`src/rtl/jtdd_mcu_link.sv`:
```
// Main-CPU side of the Double Dragon main/MCU link: halt handshake, NMI strobe,
// shared-RAM access gating with stall timeout, and the MCU->main IRQ latch.
// Optional JTDD_MCU_AUTOHALT_EN: a shared-RAM access from RUN requests the halt itself.
module jtdd_mcu_link #(
  parameter int NMI_LEN = 4,
  parameter int TOUT    = 1023,
  parameter int AW      = 9
) (
  input  logic       clk,
  input  logic       rst,
  input  logic       cpu_cen,
  input  logic       ctrl_cs,
  input  logic       ack_cs,
  input  logic       stat_cs,
  input  logic       shared_cs,
  input  logic       cpu_wrn,
  input  logic [7:0] cpu_dout,
  output logic [7:0] stat_dout,
  output logic       cpu_waitn,
  output logic       cpu_irqn,
  output logic       mcu_halt,
  input  logic       mcu_halted,
  output logic       mcu_nmi_set,
  input  logic       mcu_irqmain,
  output logic       com_cs
);

  typedef enum logic [1:0] {ST_RUN, ST_HREQ, ST_HALTED, ST_RELEASE} state_t;

  state_t     state_reg, state_next;
  logic [3:0] st_onehot;
  logic       hreq_reg;
  logic       hreq_sw;
  logic       hreq;
  logic [3:0] nmi_cnt_reg;
  logic [9:0] stall_cnt_reg;
  logic       waitn_reg;
  logic       fail_reg;
  logic       tout_reg;
  logic       timeout_hit;
  logic       irq_reg;
  logic       irq_prev_reg;
  logic       ctrl_wr;
  logic       ack_wr;

  // AW sizes the RAM on the MCU side; this end only qualifies the select.
  localparam int unused_aw = AW;
  logic unused_dout;
  assign unused_dout = &{1'b0, cpu_dout[6:2]};

  assign ctrl_wr = ctrl_cs & ~cpu_wrn & cpu_cen;
  assign ack_wr  = ack_cs & ~cpu_wrn & cpu_cen;
  // The written halt bit acts in the write cycle so mcu_halt rises right after it.
  assign hreq_sw = ctrl_wr ? cpu_dout[0] : hreq_reg;

`ifdef JTDD_MCU_AUTOHALT_EN
  logic       auto_reg;
  logic [2:0] auto_cnt_reg;

  always_ff @(posedge clk) begin
    if (rst) begin
      auto_reg     <= 1'b0;
      auto_cnt_reg <= 3'd0;
    end else if (shared_cs && (state_reg == ST_RUN || auto_reg)) begin
      auto_reg     <= 1'b1;
      auto_cnt_reg <= 3'd0;
    end else if (auto_reg && !shared_cs) begin
      if (auto_cnt_reg == 3'd7) auto_reg <= 1'b0;
      auto_cnt_reg <= auto_cnt_reg + 3'd1;
    end
  end

  assign hreq = hreq_sw | auto_reg | (shared_cs & (state_reg == ST_RUN));
`else
  assign hreq = hreq_sw;
`endif

  always_ff @(posedge clk) begin
    if (rst) begin
      state_reg <= ST_RUN;
      hreq_reg  <= 1'b0;
    end else begin
      state_reg <= state_next;
      if (ctrl_wr) hreq_reg <= cpu_dout[0];
    end
  end

  always_comb begin
    state_next = state_reg;
    case (state_reg)
      ST_RUN:     if (hreq) state_next = ST_HREQ;
      ST_HREQ:    if (mcu_halted) state_next = ST_HALTED;
                  else if (!hreq) state_next = ST_RELEASE;
      ST_HALTED:  if (!hreq) state_next = ST_RELEASE;
                  else if (!mcu_halted) state_next = ST_HREQ;
      ST_RELEASE: if (!mcu_halted) state_next = ST_RUN;
                  else if (hreq) state_next = ST_HREQ;
      default:    state_next = ST_RUN;
    endcase
  end

  always_comb begin
    st_onehot = 4'b0001;
    mcu_halt  = 1'b0;
    case (state_reg)
      ST_RUN:     st_onehot = 4'b0001;
      ST_HREQ:    begin st_onehot = 4'b0010; mcu_halt = 1'b1; end
      ST_HALTED:  begin st_onehot = 4'b0100; mcu_halt = 1'b1; end
      ST_RELEASE: st_onehot = 4'b1000;
      default:    st_onehot = 4'b0001;
    endcase
  end

  always_ff @(posedge clk) begin
    if (rst) begin
      nmi_cnt_reg <= 4'd0;
    end else if (ctrl_wr && cpu_dout[1]) begin
      nmi_cnt_reg <= 4'(NMI_LEN);
    end else if (nmi_cnt_reg != 4'd0) begin
      nmi_cnt_reg <= nmi_cnt_reg - 4'd1;
    end
  end

  assign mcu_nmi_set = (nmi_cnt_reg != 4'd0);

  // A stalled access that outlives TOUT is abandoned: the CPU is released and the write is dropped.
  assign timeout_hit = shared_cs & (state_reg != ST_HALTED) & ~fail_reg
                     & (stall_cnt_reg == 10'(TOUT));

  always_ff @(posedge clk) begin
    if (rst) begin
      stall_cnt_reg <= 10'd0;
      waitn_reg     <= 1'b1;
      fail_reg      <= 1'b0;
    end else if (!shared_cs) begin
      stall_cnt_reg <= 10'd0;
      waitn_reg     <= 1'b1;
      fail_reg      <= 1'b0;
    end else if (state_reg == ST_HALTED || fail_reg) begin
      stall_cnt_reg <= 10'd0;
      waitn_reg     <= 1'b1;
    end else if (timeout_hit) begin
      stall_cnt_reg <= 10'd0;
      waitn_reg     <= 1'b1;
      fail_reg      <= 1'b1;
    end else begin
      stall_cnt_reg <= stall_cnt_reg + 10'd1;
      waitn_reg     <= 1'b0;
    end
  end

  always_ff @(posedge clk) begin
    if (rst) begin
      tout_reg <= 1'b0;
    end else if (timeout_hit) begin
      tout_reg <= 1'b1;
    end else if (ctrl_wr && cpu_dout[7]) begin
      tout_reg <= 1'b0;
    end
  end

  assign cpu_waitn = waitn_reg;
  assign com_cs    = shared_cs & (state_reg == ST_HALTED) & ~fail_reg;

  // A new edge outranks a simultaneous acknowledge so no interrupt is lost.
  always_ff @(posedge clk) begin
    if (rst) begin
      irq_reg      <= 1'b0;
      irq_prev_reg <= 1'b0;
    end else begin
      irq_prev_reg <= mcu_irqmain;
      if (mcu_irqmain && !irq_prev_reg) irq_reg <= 1'b1;
      else if (ack_wr) irq_reg <= 1'b0;
    end
  end

  assign cpu_irqn = ~irq_reg;

  always_ff @(posedge clk) begin
    if (rst) begin
      stat_dout <= 8'd0;
    end else begin
      stat_dout <= stat_cs ? {st_onehot, tout_reg, mcu_nmi_set, irq_reg, st_onehot[2]} : 8'd0;
    end
  end

endmodule

```
`config.mk`:
```
export PLATFORM = ihp-sg13g2
export DESIGN_NAME = jtdd_mcu_link
export DESIGN_NICKNAME = d
export VERILOG_FILES = /design/src/rtl/jtdd_mcu_link.sv
export SDC_FILE = /design/constraint.sdc
export NUM_CORES = 1
export LEC_CHECK = 0
export BUFFER_PORTS_ARGS = -buffer_cell sg13g2_buf_1
export CAP_MARGIN = 10
export CORE_MARGIN = 25
export CORE_UTILIZATION = 50
export DETAILED_ROUTE_END_ITERATION = 10
export PLACE_DENSITY = 0.76
export SLEW_MARGIN = 20
export SYNTH_ARGS = -nofsm -noshare
export SYNTH_HDL_FRONTEND = slang
export SYNTH_SLANG_ARGS = --single-unit
```
`constraint.sdc`:
```
create_clock -name clk -period 1.65 [get_ports clk]
set_input_delay 0.165 -clock clk [delete_from_list [all_inputs] [get_ports clk]]
set_output_delay 0.165 -clock clk [all_outputs]
set_load 0.03 [all_outputs]
```
* After elaboration in Yosys (flattened, before gate mapping) *
Index checks and enable logic that the tools add are counted.

word-level totals
  bits in registers = 30
  bits of input ports = 18

cells by class
  $add $sub $neg = 2
  equal/unequal tests = 7
  muxes and demuxes = 17
  bitwise logic cells = 15
  reduce and logical (&&, ||, !) cells = 18

operators with widths
  kind                   number
  $pmux 4 s4             1
  $mux 2                 6
  $add 10x1->10 const B  1
  $eq 10x10->1 const B   1
  $and 1x1->1            9
  $pmux 2 s4             1
  $reduce_or 2->1        4
  $mux 1                 7
  $mux 3                 2
  $ne 3x3->1 const B     2
  $not 1->1              6
  $reduce_bool 2->1      3
  $eq 2x2->1 const B     2
  $reduce_and 2->1       2
  $reduce_bool 4->1      1
  $reduce_or 4->1        1
  $sub 4x1->4 const B    1
  $logic_and 1x1->1      3
  $reduce_or 3->1        1
  $eq 2x1->1 const B     1
  $logic_not 2->1        1
  $ne 2x2->1 const B     1
  $logic_not 1->1        1
  $logic_or 1x1->1       1

* Logic depth before layout (Yosys ltp) *
Gate-level depths: netlist of run 1.

  word-level depth = 7
  gate-level depth with buffers = 4

* Least setup slack after synthesis of run 1 *
Ideal clock, no wire load.

  kind = reg2reg
  from = reg stall_cnt_reg[0]
  to = reg stall_cnt_reg[8]
  arrival time = 816 ps
  setup slack = 707 ps
  stages on the path, launching flop included = 5
  path through = dfrbpq_1 -> and4_2 -> nand3_1 -> or3_1 -> a21oi_1

on the way
  longest elaborated chain between the ends = 3
  elaborated cells on any way between the ends = 4
  classes of those cells = add/sub (1); eq/ne (1); bitwise (1); reduce/logical (1)

ends and longest elaborated chain
  element                                                                line  text
  start, declared                                                        36    logic [9:0] stall_cnt_reg;
  start signal, assigned                                                 147   stall_cnt_reg <= stall_cnt_reg + 10'd1;
  parallel branches: the longest is 3 deep, another holds $add 10x1->10  n/a

Parallel ways; which one is timed is not known.
A chain may end at the register's enable or synchronous reset.

* Final worst setup path of run 1 *
Ends and elaborated chain as after synthesis.

==> results by group, run 1 <==
Worst setup path
  • Ordered cell list for the critical path: and4_2 > nand3_1 > or3_1 > a21oi_1
  • Required arrival time at the worst endpoint: 1.74 ns
  • R2R cell count: 4
  • Top fanout value on the critical path: 5
  • WP depth: 4
  • Slowest stage cell on the critical path: sg13g2_dfrbpq_1
  • Signal arrival time at the worst endpoint: 1.19 ns
  • Critical path start-end classification: flop to flop
  • Kind of cell adding the most delay to the critical path: simple AND/OR/NAND/NOR gates
  • Element type at the critical path end: flop
  • Largest incremental delay on the critical path: 0.24 ns
  • Type of element launching the critical path: flop
  • Combined buffer and inverter count along the critical path: 0

Power
  • Total leakage power: 106 nW
  • Power per Cell Area: 496 nW/um2
  • Worst ir drop on vdd: 1.82 mV

Final layout
  • Final Instance Count excl. Fillers: 186
  • Number of flip-flops in the largest register: 10
  • Count of nets after finishing: 203
  • Design Area, Final: 2770 um2
  • Area growth, synth to finish: 20.7%
  • N_diodes: 0
  • Share of post-route cells with drive strength above 1: 5.38%

GRT
  • Maximum number of pins on one net before global-route repair: 9
  • Overflow after GRT: 0
  • Combined global-route utilization of all metal layers: 3.93%
  • Number of global-route vias before repair: 987
  • Antenna violations before repair: 0
  • Global-route wire length before repair: 5.80 mm

STA
  • Final worst-path cycle share: 66.7%
  • Worst clock skew: 0.00473 ns
  • Setup TNS: 0 ns
  • Relative slew margins: 91.6%
  • Max-slew violation count: 0
  • Fmax achieved: 0.909 GHz
  • Final critical path time including I/O delays and setup: 1.10 ns
  • Final hold viol count: 0
  • Total of endpoints with negative setup slack in the final report: 0
  • Pins over their fanout limit: 0
  • Transition at the pin with the smallest max-transition slack: 0.210 ns
  • Setup repair after global routing missed its margin: false

Floorplan
  • Floorplan die area: 13900 um2
  • Initial Utilization: 53.2%
  • Num ports: 31
  • Rows: 17
  • TAP cells: 0
  • Die outline height: 118 um
  • Core region area: 4320 um2
  • Die X: 118 um

Logic synthesis
  • Yosys warning count: 1
  • Distinct cell type count after synthesis: 24
  • Instance count of the mapped netlist: 122
  • Primary flip-flop cell chosen by synthesis mapping: sg13g2_dfrbpq_1
  • Cell Area, Synth: 2300 um2
  • Synth Area per Inst: 18.8 um2
  • Register area share after synthesis: 61.8%
  • Flop and latch count out of synthesis: 29

Drt
  • Count of routing violations after the opening detailed-route iteration: 66
  • Wire length on Metal3: 1.53 mm
  • Final ANT Viol Nets: 0
  • Sum of Metal4 wire segment lengths after detailed routing: 33 um
  • Total wirelength of the detailed-routed design: 3.49 mm
  • Number of vias in the routed layout: 903
  • Post-route DRC violation count: 0
  • Detailed-routing iteration count for the pre-antenna-repair pass: 4
  • Post-DR vias/cell: 4.85
  • Length of routed wiring on Metal2: 1.92 mm
  • Post-DR wirelength/cell: 18.8 um

Place
  • Placed cell count: 174
  • Placer congestion estimate: 0.509
  • Placed instance area: 2680 um2
  • Port Buffers: 25
  • Half-perimeter wire length after placement: 2.79 mm

CTS
  • Post-CTS Resized: 0
  • Number of CTS-inserted buffers: 9
  • Worst-skew pair later-pin latency: 0.22 ns
  • Setup bufs post-CTS: 0
  • H-tree lvl count: 3
  • CTS Root Cell: sg13g2_buf_2
  • Clock Pin Slew Worst Setup and Hold Paths: 0.05 ns
  • Clock Tree Buf Depth: 2
  • Total number of clock tree sinks: 29
  • Hold-fix buffers at CTS: 0
  • CTS tree: built

Min path
  • Path category of the worst min-delay check: input port to flop
  • Cells on Worst Hold Path: 2

Flow run
  • Maxcap violations: 0

Outcome
  • Result of the run: finished clean
==> per-layer routing <==
| layer | vias to the layer above | track usage (%) | share of wire (%) |
|---|---|---|---|
| Metal1 | 520 | - | - |
| Metal2 | 376 | 9.94 | 55 |
| Metal3 | 7 | 6.22 | 44 |
| Metal4 | 0 | 0 | 0.95 |
| Metal5 | - | 0 | 0 |
==> synth_stat cells, types with 3 or more instances <==
cell / instances / area [um2]
sg13g2_nand3b_1: 4 / 50.8
sg13g2_and2_1: 3 / 27.2
sg13g2_nor2b_1: 7 / 63.5
sg13g2_a21oi_1: 5 / 45.4
sg13g2_inv_1: 8 / 43.5
sg13g2_nand3_1: 4 / 36.3
sg13g2_o21ai_1: 5 / 45.4
sg13g2_dfrbpq_1: 29 / 1420
sg13g2_xor2_1: 7 / 102
sg13g2_nand2_1: 7 / 50.8
sg13g2_nor2_1: 16 / 116
sg13g2_buf_1: 3 / 21.8
sg13g2_nor3_1: 6 / 54.4
==> cell usage in the layout, fill, tap and decap left out, drive strengths merged <==
master,n
buf,36
nand4,2
nand2,7
o21ai,5
or2,2
and4,1
nand3b,4
inv,11
nor2b,7
dfrbpq,29
nor3,6
nand2b,2
nand3,4
nor2,16
and2,3
a22oi,1
and3,1
a21o,2
xor2,7
a21oi,5
or3,2
tiehi,29
mux2,2
xnor2,2
==> area by class of cell <==
class                           instances  area [um2]
Clock buffer                            9        81.6
Clock inverter                          3        16.3
Fill cell                             222        1540
Inverter                                8        43.5
Multi-Input combinational cell         81         806
Sequential cell                        29        1420
Tie cell                               29         210
Timing Repair Buffer                   27         196
==> report_power, final <==
group          total [mW]  internal [mW]  switching, mW
logic               0.115         0.0431         0.0722
registers           0.995          0.982         0.0133
clock network       0.266          0.112          0.153
==> worst paths after layout <==
path                          from          endpoint  slack [ns]
setup reg to reg  stall_cnt_reg[0]  stall_cnt_reg[8]        0.55
setup / recovery  stall_cnt_reg[0]  stall_cnt_reg[8]        0.55
hold reg to reg     nmi_cnt_reg[0]    nmi_cnt_reg[0]        0.27
hold / removal             stat_cs      stat_dout[3]        0.09
==> worst register-to-register path: stages (launching register included) <==
cell and delay [ns]:
sg13g2_dfrbpq_1 0.24, sg13g2_and4_2 0.22, sg13g2_nand3_1 0.21, sg13g2_or3_1 0.20
sg13g2_a21oi_1 0.09
==> metrics by stage <==
| step | utilization, % | hold slack (ns) | setup WS (ns) | power, mW |
|---|---|---|---|---|
| CTS | 64.2 | 0.0869 | 0.548 | 1.39 |
| detailed placement | 62.0 | 0.259 | 0.570 | 1.12 |
| finish | 64.2 | 0.0949 | 0.550 | 1.38 |
| floorplan | - | 0.242 | 0.707 | 1.09 |
| global placement | 62.0 | 0.252 | 0.596 | 1.12 |
| global route | 64.2 | 0.0757 | 0.467 | 1.44 |
==> logic make-up after synthesis <==
group,count (synthesis),share of synthesized area (%)
buffers and inverters,11,2.84
AO/OA/AOI/OAI,13,5.52
other,1,0.316
multiplexers,2,1.58
AND/OR/NAND/NOR,57,22.3
XOR/XNOR,9,5.68
flip-flops,29,61.8
No activity file was read; power rests on OpenSTA's default activity.
==> run 2: changes to the inputs <==
--- a/config.mk
+++ b/config.mk
@@ -8,9 +8,9 @@
 export BUFFER_PORTS_ARGS = -buffer_cell sg13g2_buf_1
 export CAP_MARGIN = 10
 export CORE_MARGIN = 25
-export CORE_UTILIZATION = 50
+export CORE_UTILIZATION = 48
 export DETAILED_ROUTE_END_ITERATION = 10
-export PLACE_DENSITY = 0.76
+export PLACE_DENSITY = 0.77
 export SLEW_MARGIN = 20
 export SYNTH_ARGS = -nofsm -noshare
 export SYNTH_HDL_FRONTEND = slang
==> constraint.sdc (replaced) <==
create_clock -name clk -period 0.96 [get_ports clk]
set_input_delay 0.096 -clock clk [delete_from_list [all_inputs] [get_ports clk]]
set_output_delay 0.096 -clock clk [all_outputs]
set_load 0.03 [all_outputs]
==> run 2 against run 1 <==
- non-clock buffer count rose by 14
- first-iteration DRC count fell by 45%
- total power rose by 75%
- global-route usage rose by 0.057 points
- clock skew rose by 0.0033 ns
- final area rose by 5.2%
- sequential share of layout area fell by 2.4 points
- final cell count rose by 7.5%
- via count rose by 3.4%
- largest power group unchanged
==> results by group, run 2 (synthesized netlist as in run 1, its figures left out) <==
Outcome
  • Result of the run: finished clean

Place
  • Pre-CTS WS: 0.00913 ns (-0.561 ns)
  • Half-perimeter wire length after placement: 2.99 mm (+7.1%)
  • Placed instance area: 2740 um2 (+2.4%)
  • Placer congestion estimate: 0.527 (+3.5%)
  • Port Buffers: 25 (unchanged)
  • Placed cell count: 183 (+5.2%)

Drt
  • Detailed-routing iteration count for the pre-antenna-repair pass: 4 (unchanged)
  • Number of vias in the routed layout: 934 (+3.4%)
  • Length of routed wiring on Metal2: 2.28 mm (+19%)
  • Count of routing violations after the opening detailed-route iteration: 36 (-45%)
  • Post-route DRC violation count: 0 (unchanged)
  • Post-DR wirelength/cell: 19.0 um (+1.4%)
  • Total wirelength of the detailed-routed design: 3.80 mm (+9.0%)
  • Post-DR vias/cell: 4.67 (-3.8%)
  • Sum of Metal4 wire segment lengths after detailed routing: 57 um (+73%)
  • Final ANT Viol Nets: 0 (unchanged)
  • Wire length on Metal3: 1.46 mm (-4.6%)

STA
  • Final worst-path cycle share: 98.7% (+32 points)
  • Relative slew margins: 93.2% (+1.5 points)
  • Max-slew violation count: 0 (unchanged)
  • Smallest hold slack: 0.0357 ns (-0.0592 ns)
  • Total of endpoints with negative setup slack in the final report: 0 (unchanged)
  • Setup repair after global routing missed its margin: true
  • Transition at the pin with the smallest max-transition slack: 0.172 ns (-0.0382 ns)
  • Setup TNS: 0 ns (unchanged)
  • Final critical path time including I/O delays and setup: 0.948 ns (-0.152 ns)
  • Pins over their fanout limit: 0 (unchanged)
  • Worst clock skew: 0.00805 ns (+0.00332 ns)
  • Final hold viol count: 0 (unchanged)
  • Fmax achieved: 1.06 GHz (+16%)
  • Final WS setup: 0.0122 ns (-0.538 ns)

GRT
  • Overflow after GRT: 0 (unchanged)
  • Global-route wire length before repair: 5.95 mm (+2.5%)
  • Maximum number of pins on one net before global-route repair: 9 (unchanged)
  • Combined global-route utilization of all metal layers: 3.99% (+0.057 points)
  • Antenna violations before repair: 0 (unchanged)
  • Number of global-route vias before repair: 988 (+0.10%)

Worst setup path
  • WP depth: 5 (+1)
  • Critical path start-end classification: flop to flop
  • Kind of cell adding the most delay to the critical path: simple AND/OR/NAND/NOR gates
  • Ordered cell list for the critical path: and4_2 > nand3_1 > buf_2 > o21ai_1 > a21oi_1
  • Type of element launching the critical path: flop
  • Flop2flop setup slack: 0.01 ns (-0.54 ns)
  • Signal arrival time at the worst endpoint: 1.05 ns (-0.14 ns)
  • Top fanout value on the critical path: 4 (-1)
  • Termination of the worst setup path: stall_cnt_reg[8]
  • Required arrival time at the worst endpoint: 1.06 ns (-0.68 ns)
  • Critical path launch point: stall_cnt_reg[3]
  • Element type at the critical path end: flop
  • R2R cell count: 5 (+1)
  • Largest incremental delay on the critical path: 0.20 ns (-0.04 ns)
  • Combined buffer and inverter count along the critical path: 1 (+1)
  • Reg-to-reg critical path startpoint: stall_cnt_reg[3]
  • Reg-to-Reg End: stall_cnt_reg[8]
  • Slowest stage cell on the critical path: sg13g2_dfrbpq_2

Floorplan
  • TAP cells: 0 (unchanged)
  • Die outline height: 119 um (+1.2%)
  • Core region area: 4410 um2 (+2.1%)
  • Floorplan die area: 14200 um2 (+2.4%)
  • Initial Utilization: 52.1% (-1.1 points)
  • Num ports: 31 (unchanged)
  • Die X: 119 um (+1.2%)
  • Rows: 17 (unchanged)

Final layout
  • Number of flip-flops in the largest register: 10 (unchanged)
  • Design Area, Final: 2920 um2 (+5.2%)
  • Filler Cells Inserted: 224 (+0.90%)
  • Core Util, Final: 66.1% (+1.9 points)
  • Multi-input gate area: 813 um2 (+0.90%)
  • Area growth, synth to finish: 26.9%
  • Most common library cell in the layout ignoring fill and taps: sg13g2_buf_1
  • Final Instance Count excl. Fillers: 200 (+7.5%)
  • N_diodes: 0 (unchanged)
  • Area of all sequential standard cells: 1420 um2 (+0.25%)
  • Count of nets after finishing: 217 (+6.9%)
  • Share of post-route cells with drive strength above 1: 9.50% (+4.1 points)
  • Most frequent cells in the layout: 35 x sg13g2_buf_1, 29 x sg13g2_tiehi, 27 x sg13g2_dfrbpq_1

CTS
  • Clock Tree Buf Depth: 2 (unchanged)
  • CTS Root Cell: sg13g2_buf_2
  • Worst-skew pair later-pin latency: 0.22 ns (about the same)
  • CTS tree: built
  • Number of CTS-inserted buffers: 9 (unchanged)
  • Total number of clock tree sinks: 29 (unchanged)
  • H-tree lvl count: 3 (unchanged)
  • Hold-fix buffers at CTS: 0 (unchanged)
  • Clock Pin Slew Worst Setup and Hold Paths: 0.05 ns (about the same)

Power
  • Worst ir drop on vdd: 4.27 mV (+130%)
  • Power per Cell Area: 823 nW/um2 (+66%)
  • Total leakage power: 105 nW (-1.3%)
  • Sum of internal, switching and leakage power: 2.40 mW (+75%)

Flow run
  • Maxcap violations: 0 (unchanged)

Min path
  • Cells on Worst Hold Path: 2 (unchanged)
  • Path category of the worst min-delay check: input port to flop
==> run 2: cell types whose count changed in the layout (fill, tap and decap cells not counted), sizes merged <==
cell,before,now
buf,36,50
==> run 2: where the power goes <==
part	total, mW	switching (mW)	internal [mW]
Combinational	0.247	0.146	0.101
Sequential	1.70	0.0120	1.69
Clock	0.454	0.262	0.192
==> run 2: per-layer routing <==
metal	vias up	track usage (%)	part of all wire, %
Metal3	12	5.72	38
Metal2	371	10.8	60
Metal5	-	0	0.079
Metal4	2	0	1.5
Metal1	549	-	-
==> run 2: repair_timing <==
item,in CTS,in global routing
pin swaps,2,4
endpoints found under the setup margin,4,11
setup buffers,2,3
resized for setup,3,9
==> run 2: cell type report <==
cell class                      count  area share [%]
Sequential cell                    29            48.8
Inverter                            8            1.49
Tie cell                           29            7.21
Clock buffer                        9            2.80
Multi-Input combinational cell     81            27.9
Timing Repair Buffer               41            11.3
Clock inverter                      3           0.560
==> run 2: how the worst min path moves through the flow <==
stage / from / end / slack (ns)
detailed placement: nmi_cnt_reg[0] / nmi_cnt_reg[0] / 0.26
floorplan: stat_cs / stat_dout[3] / 0.18
finish: mcu_irqmain / irq_prev_reg / 0.04
CTS: stat_cs / stat_dout[3] / 0.02
global placement: nmi_cnt_reg[0] / nmi_cnt_reg[0] / 0.25
global route: mcu_irqmain / irq_prev_reg / -0.001
